## src/rtl/nonce_sweeper.sv

```systemverilog
// rtl/nonce_sweeper.sv - sweeps a nonce range through a single-shot double-SHA engine (optional MINER_TIMEOUT_EN)
// The engine is reset before every hash; the result is byte-reversed and compared to the target.
module nonce_sweeper #(
    parameter int TIMEOUT_CYC = 1023
) (
    input  logic         clk,
    input  logic         rst,
    input  logic [607:0] header_prefix,
    input  logic [255:0] target,
    input  logic [31:0]  nonce_start,
    input  logic [31:0]  nonce_end,
    input  logic         go,
    input  logic         abort,
    output logic         sha_rst_n,
    output logic         sha_start,
    output logic [639:0] sha_block,
    input  logic [255:0] sha_hash,
    input  logic         sha_done,
    output logic         busy,
    output logic         found,
    output logic         exhausted,
    output logic         timeout,
    output logic [31:0]  found_nonce
);

    typedef enum logic [2:0] {
        IDLE,
        ENG_RST,
        START,
        WAIT,
        CHECK,
        DONE
    } state_t;

    state_t         r_state;
    logic [607:0]   r_header;
    logic [255:0]   r_target;
    logic [31:0]    r_nonce_end;
    logic [31:0]    r_cur_nonce;
    logic [255:0]   r_hash;
    logic           r_sha_rst_n;
    logic           r_sha_start;
    logic           r_busy;
    logic           r_found;
    logic           r_exhausted;
    logic [31:0]    r_found_nonce;
    logic [255:0]   w_hash_rev;
    logic [31:0]    w_nonce_rev;
    logic           w_meets;
    logic           w_abort;

    // Engine digest has H0 in the top word; the difficulty compare wants the whole 32 bytes reversed.
    always_comb begin
        w_hash_rev = '0;
        for (int i = 0; i < 32; i++) begin
            w_hash_rev[8*i +: 8] = r_hash[255-8*i -: 8];
        end
    end

    assign w_nonce_rev = {r_cur_nonce[7:0], r_cur_nonce[15:8], r_cur_nonce[23:16], r_cur_nonce[31:24]};
    assign w_meets     = (w_hash_rev <= r_target);
    assign w_abort     = abort && (r_state != IDLE);

    // Abort must reach the engine in the same cycle, so it bypasses the register.
    assign sha_rst_n   = r_sha_rst_n && !rst && !w_abort;
    assign sha_start   = r_sha_start;
    assign sha_block   = {r_header, w_nonce_rev};
    assign busy        = r_busy;
    assign found       = r_found;
    assign exhausted   = r_exhausted;
    assign found_nonce = r_found_nonce;

`ifdef MINER_TIMEOUT_EN
    logic [15:0] r_wait_cnt;
    logic        r_timeout;
    assign timeout = r_timeout;
`else
    assign timeout = 1'b0;
`endif

    always_ff @(posedge clk) begin
        if (rst) begin
            r_state       <= IDLE;
            r_header      <= '0;
            r_target      <= '0;
            r_nonce_end   <= '0;
            r_cur_nonce   <= '0;
            r_hash        <= '0;
            r_sha_rst_n   <= 1'b1;
            r_sha_start   <= 1'b0;
            r_busy        <= 1'b0;
            r_found       <= 1'b0;
            r_exhausted   <= 1'b0;
            r_found_nonce <= '0;
`ifdef MINER_TIMEOUT_EN
            r_wait_cnt    <= '0;
            r_timeout     <= 1'b0;
`endif
        end else if (w_abort && r_state != DONE) begin
            r_state     <= DONE;
            r_sha_start <= 1'b0;
            r_sha_rst_n <= 1'b1;
        end else begin
            case (r_state)
                IDLE: begin
                    if (go) begin
                        r_header    <= header_prefix;
                        r_target    <= target;
                        r_nonce_end <= nonce_end;
                        r_cur_nonce <= nonce_start;
                        r_found     <= 1'b0;
                        r_exhausted <= 1'b0;
`ifdef MINER_TIMEOUT_EN
                        r_timeout   <= 1'b0;
`endif
                        r_busy      <= 1'b1;
                        r_sha_rst_n <= 1'b0;
                        r_state     <= ENG_RST;
                    end
                end
                ENG_RST: begin
                    r_sha_rst_n <= 1'b1;
                    r_sha_start <= 1'b1;
                    r_state     <= START;
                end
                START: begin
                    r_sha_start <= 1'b0;
`ifdef MINER_TIMEOUT_EN
                    r_wait_cnt  <= '0;
`endif
                    r_state     <= WAIT;
                end
                WAIT: begin
                    if (sha_done) begin
                        r_hash  <= sha_hash;
                        r_state <= CHECK;
`ifdef MINER_TIMEOUT_EN
                    end else if (r_wait_cnt == 16'(TIMEOUT_CYC - 1)) begin
                        r_timeout   <= 1'b1;
                        r_sha_rst_n <= 1'b0;
                        r_state     <= DONE;
                    end else begin
                        r_wait_cnt <= r_wait_cnt + 16'd1;
`endif
                    end
                end
                CHECK: begin
                    if (w_meets) begin
                        r_found       <= 1'b1;
                        r_found_nonce <= r_cur_nonce;
                        r_state       <= DONE;
                    end else if (r_cur_nonce == r_nonce_end) begin
                        r_exhausted <= 1'b1;
                        r_state     <= DONE;
                    end else begin
                        r_cur_nonce <= r_cur_nonce + 32'd1;
                        r_sha_rst_n <= 1'b0;
                        r_state     <= ENG_RST;
                    end
                end
                DONE: begin
                    r_sha_rst_n <= 1'b1;
                    r_busy      <= 1'b0;
                    r_state     <= IDLE;
                end
                default: r_state <= IDLE;
            endcase
        end
    end

endmodule

```

## config.mk

```make
export PLATFORM = asap7
export DESIGN_NAME = nonce_sweeper
export DESIGN_NICKNAME = d
export VERILOG_FILES = /design/src/rtl/nonce_sweeper.sv
export SDC_FILE = /design/constraint.sdc
export NUM_CORES = 2
export LEC_CHECK = 0
export ABC_AREA = 1
export BUFFER_PORTS_ARGS = -buffer_cell BUFx2_ASAP7_75t_R
export CELL_PAD_IN_SITES_DETAIL_PLACEMENT = 2
export CELL_PAD_IN_SITES_GLOBAL_PLACEMENT = 2
export CORE_AREA = 1 1 63.6 63.8
export CORNER = TC
export DETAILED_ROUTE_END_ITERATION = 12
export DIE_AREA = 0 0 64.6 64.8
export MAX_ROUTING_LAYER = M5
export PLACE_DENSITY = 0.62
export SKIP_CTS_REPAIR_TIMING = 1
export SYNTH_ARGS = -nofsm -noshare
export SYNTH_HDL_FRONTEND = slang
export SYNTH_SLANG_ARGS = --single-unit
```

## constraint.sdc

```tcl
# times in ps, capacitances in fF
create_clock -name clk -period 1330 [get_ports clk]
set_input_delay 266 -clock clk [delete_from_list [all_inputs] [get_ports clk]]
set_output_delay 266 -clock clk [all_outputs]
set_load 5 [all_outputs]
```

==> flow_metrics.py <==
metrics = {
    "critical_path": {
        "cp-end-kind": "output pin",
        "r2r-end": "found_nonce[13]",
        "critPathLaunchType": "primary input",
        "worstPathArrival_ps": 473,
        "crit_type": "primary input to output pin",
        "reg2reg_depth": 16,
        "cp.required_ps": 1064,
        "slowest_stage": "OA211x2",
        "path_cells": "BUFx2, INVx4, OA211x2, BUFx2",
        "crit_path_max_incr_delay_ps": 69,
        "cp_max_fo": 38,
        "r2r-start": "r_hash[135]",
        "cpMostUsedCell": "BUFx2",
        "r2r_setup_slack_ps": 688,
    },
    "power_and_ir_drop": {
        "power_switching_mw": 1.58,
        "peakVddDrop_mv": 1.35,
        "combPwrFrac_pct": 36.8,
        "leakagePower_nw": 942,
        "seqPwrFrac_pct": 36.8,
        "p_clk_share_pct": 26.4,
        "p_int_mw": 2.86,
        "p_per_area_mw_per_mm2": 4300,
        "swShare_pct": 35.6,
    },
    "job": {
        "maxCapViolations": 0,
    },
    "sta": {
        "setup_viol": 0,
        "worst_clock_skew_ps": 14.7,
        "min_period_ps": 739,
        "hold_viol": 0,
        "slew_viol_final": 64,
        "setup_slack_ps": 591,
        "timing.final.crit_share_pct": 55.6,
        "timing.fmax_mhz": 1350,
        "hold_ws_ps": 64.5,
        "rsz0062_at_grt": "no",
        "tightest_slew_ps": 371,
        "slew_headroom_pct": -15.8,
        "fin_tns_setup_ps": 0,
    },
    "synthesis": {
        "synthTopCellsByArea": "DFFHQNx1, OA211x2, NAND2x1",
        "synth_seq_cells": 1224,
        "netlist_area_um2": 850,
        "yosys_warnings": 1,
        "synth_nets": 7777,
        "syn_inst": 6588,
        "synth_async_sr_flop_share_pct": 0,
        "synth_top_area_share_pct": 42.0,
        "ys_types": 42,
        "ys.flop_type": "DFFHQNx1",
        "syn_avg_cell_area_um2": 0.129,
        "ys_seq_area_share_pct": 42.0,
        "yosys.area.top_type": "DFFHQNx1",
    },
    "clock_network": {
        "cts.sinks": 1224,
        "cts_max_level": 3,
        "cts.reportedPaths.clkPinSlew_ps": 17,
        "clk_latency_ps": 125,
        "cts_tree": "built",
        "root_buffer": "BUFx16f",
        "cts_buffers": 84,
        "clk_path_buf_depth": 4,
    },
    "grt": {
        "grt_pass1_vias": 63200,
        "overflow": 0,
        "grt_max_degree": 162,
        "grt_pass1_wl_um": 46700,
        "grt_use_total_pct": 12.4,
    },
    "place": {
        "routabilityCongestion": 0.685,
        "dp_hpwl_um": 28200,
        "io_buffers": 1865,
        "placed_cells": 8782,
        "pre_cts_ws_ps": 602,
        "dpl_cell_area_um2": 982,
    },
    "final_layout": {
        "syn_to_final_growth_pct": 21.3,
        "nFillCells": 20100,
        "nets": 9367,
        "instances_no_fill": 8936,
        "n_antenna_cell": 0,
        "fin_area_mm2": 0.00103,
        "drive_gt1_share_pct": 45.7,
    },
    "routing": {
        "postRouteAntennaNets": 0,
        "totalWireLength_um": 34700,
        "first_pass_iters": 4,
        "wire_per_inst_um": 3.89,
        "drt-initial-drc-count": 1083,
        "avgViaCountPerCell": 7.33,
        "drc": 0,
        "vias": 65500,
    },
    "worst_hold_path": {
        "min_from": "r_sha_rst_n",
        "holdPathEnd": "r_sha_rst_n",
        "hold_path_depth": 2,
        "hp-class": "flop to flop",
    },
    "floorplanning": {
        "fp.dieW_um": 64.6,
        "dieHeight_um": 64.8,
        "core_mm2": 0.00392,
        "io_pins": 1867,
        "dieArea_mm2": 0.00419,
        "rows": 232,
        "start_util_pct": 21.7,
    },
    "outcome": {
        "violations": "max-slew violations",
        "status": "finished with violations",
    },
}
==> flip-flops by register name, summed over array words and instances (netlist names) <==
signal	cells
r_cur_nonce	32
r_nonce_end	32
found	1
sha_start	1
r_sha_rst_n	1
r_state	3
found_nonce	32
r_hash	256
r_header	608
exhausted	1
r_target	256
busy	1
==> worst max path at each step <==
| stage | from | to | slack [ps] | cells past startpoint |
|---|---|---|---|---|
| 2_1_floorplan | rst | sha_rst_n | 631 | 5 |
| 3_3_place_gp | rst | sha_rst_n | 599 | 4 |
| 3_5_place_dp | rst | sha_rst_n | 602 | 4 |
| 4_1_cts | rst | sha_rst_n | 597 | 4 |
| 5_1_grt | rst | sha_rst_n | 573 | 4 |
| 6_report | rst | sha_rst_n | 591 | 4 |
==> cell usage after synthesis, types with 15 or more instances <==
library cell,count
AO21x1,45
XOR2x2,191
NAND2x2,25
OR2x2,28
AND3x1,34
BUFx2,409
OAI21x1,193
INVx1,1089
NAND3x1,46
AND2x4,29
XNOR2x2,73
OA21x2,24
AOI21x1,145
NAND2x1,1402
OA211x2,1155
NOR2x1,241
AND2x2,55
MAJx2,33
INVx2,15
DFFHQNx1,1224
NOR2x2,55
==> critical path, delay by kind of cell <==
family,cells,cell delay [ps]
buffers and inverters,3,114
AOI/OAI and AO/OA,1,69
==> power by group through the flow <==
| stage | combinational (mW) | clock, mW | sequential, mW |
|---|---|---|---|
| floorplan | 1.28 | 0 | 1.64 |
| global placement | 1.62 | 0 | 1.67 |
| detailed placement | 1.64 | 0 | 1.67 |
| CTS | 1.64 | 1.19 | 1.64 |
| global route | 1.72 | 1.23 | 1.65 |
| finish | 1.63 | 1.17 | 1.63 |
==> through the flow <==
step | total power, mW | utilization (%)
after floorplan | 2.91 | -
after global placement | 3.29 | 25.1
after detailed placement | 3.31 | 25.1
after CTS | 4.47 | 26.2
after global routing | 4.59 | 26.3
final | 4.44 | 26.3
==> routing by layer <==
layer  part of all wire (%)  wire length, um  vias up  global-route usage [%]
M1                        -                -    24400                       -
M2                       34            12000    36300                    18.2
M3                       46            15900     3526                    19.1
M4                       12             4110     1252                    5.42
M5                      7.8             2710        0                    4.10
M6                        0                0        0                       -
M7                        0                0        -                       -
==> cell families after synthesis <==
kind of cell,synth area share (%)
compound gates,21.5
simple gates,21.4
flops,42.0
buf+inv,9.49
xor+xnor,5.16
other cells,0.00514
fa+ha+maj,0.509
==> layout by cell type, fill, tap and decap left out, types with 9 or more instances in the layout <==
cell	instances
BUFx2	1875
NAND2x1	1401
DFFHQNx1	1224
OA211x2	1155
INVx1	1087
NOR2x1	241
OAI21x1	193
XOR2x2	191
AOI21x1	145
BUFx24	90
XNOR2x2	73
AND2x2	55
NOR2x2	55
NAND3x1	46
AO21x1	44
AND3x1	34
MAJx2	33
AND2x4	29
OR2x2	28
NAND2x2	26
BUFx3	25
OA21x2	24
BUFx10	21
INVx2	16
BUFx6f	16
INVx3	14
OR3x1	13
BUFx4f	13
BUFx16f	9
==> area by class of cell <==
type	count	area [um2]	area share [%]
Timing Repair Buffer	1925	146	14.2
Sequential cell	1224	357	34.6
Tie cell	1	0.0437	0.00424
Multi-Input combinational cell	3835	413	40.0
Clock inverter	22	3.34	0.324
Inverter	1107	48.8	4.73
Clock buffer	124	42.8	4.15
Tap cell	698	20.4	1.97
No activity file was read; power rests on OpenSTA's default activity.
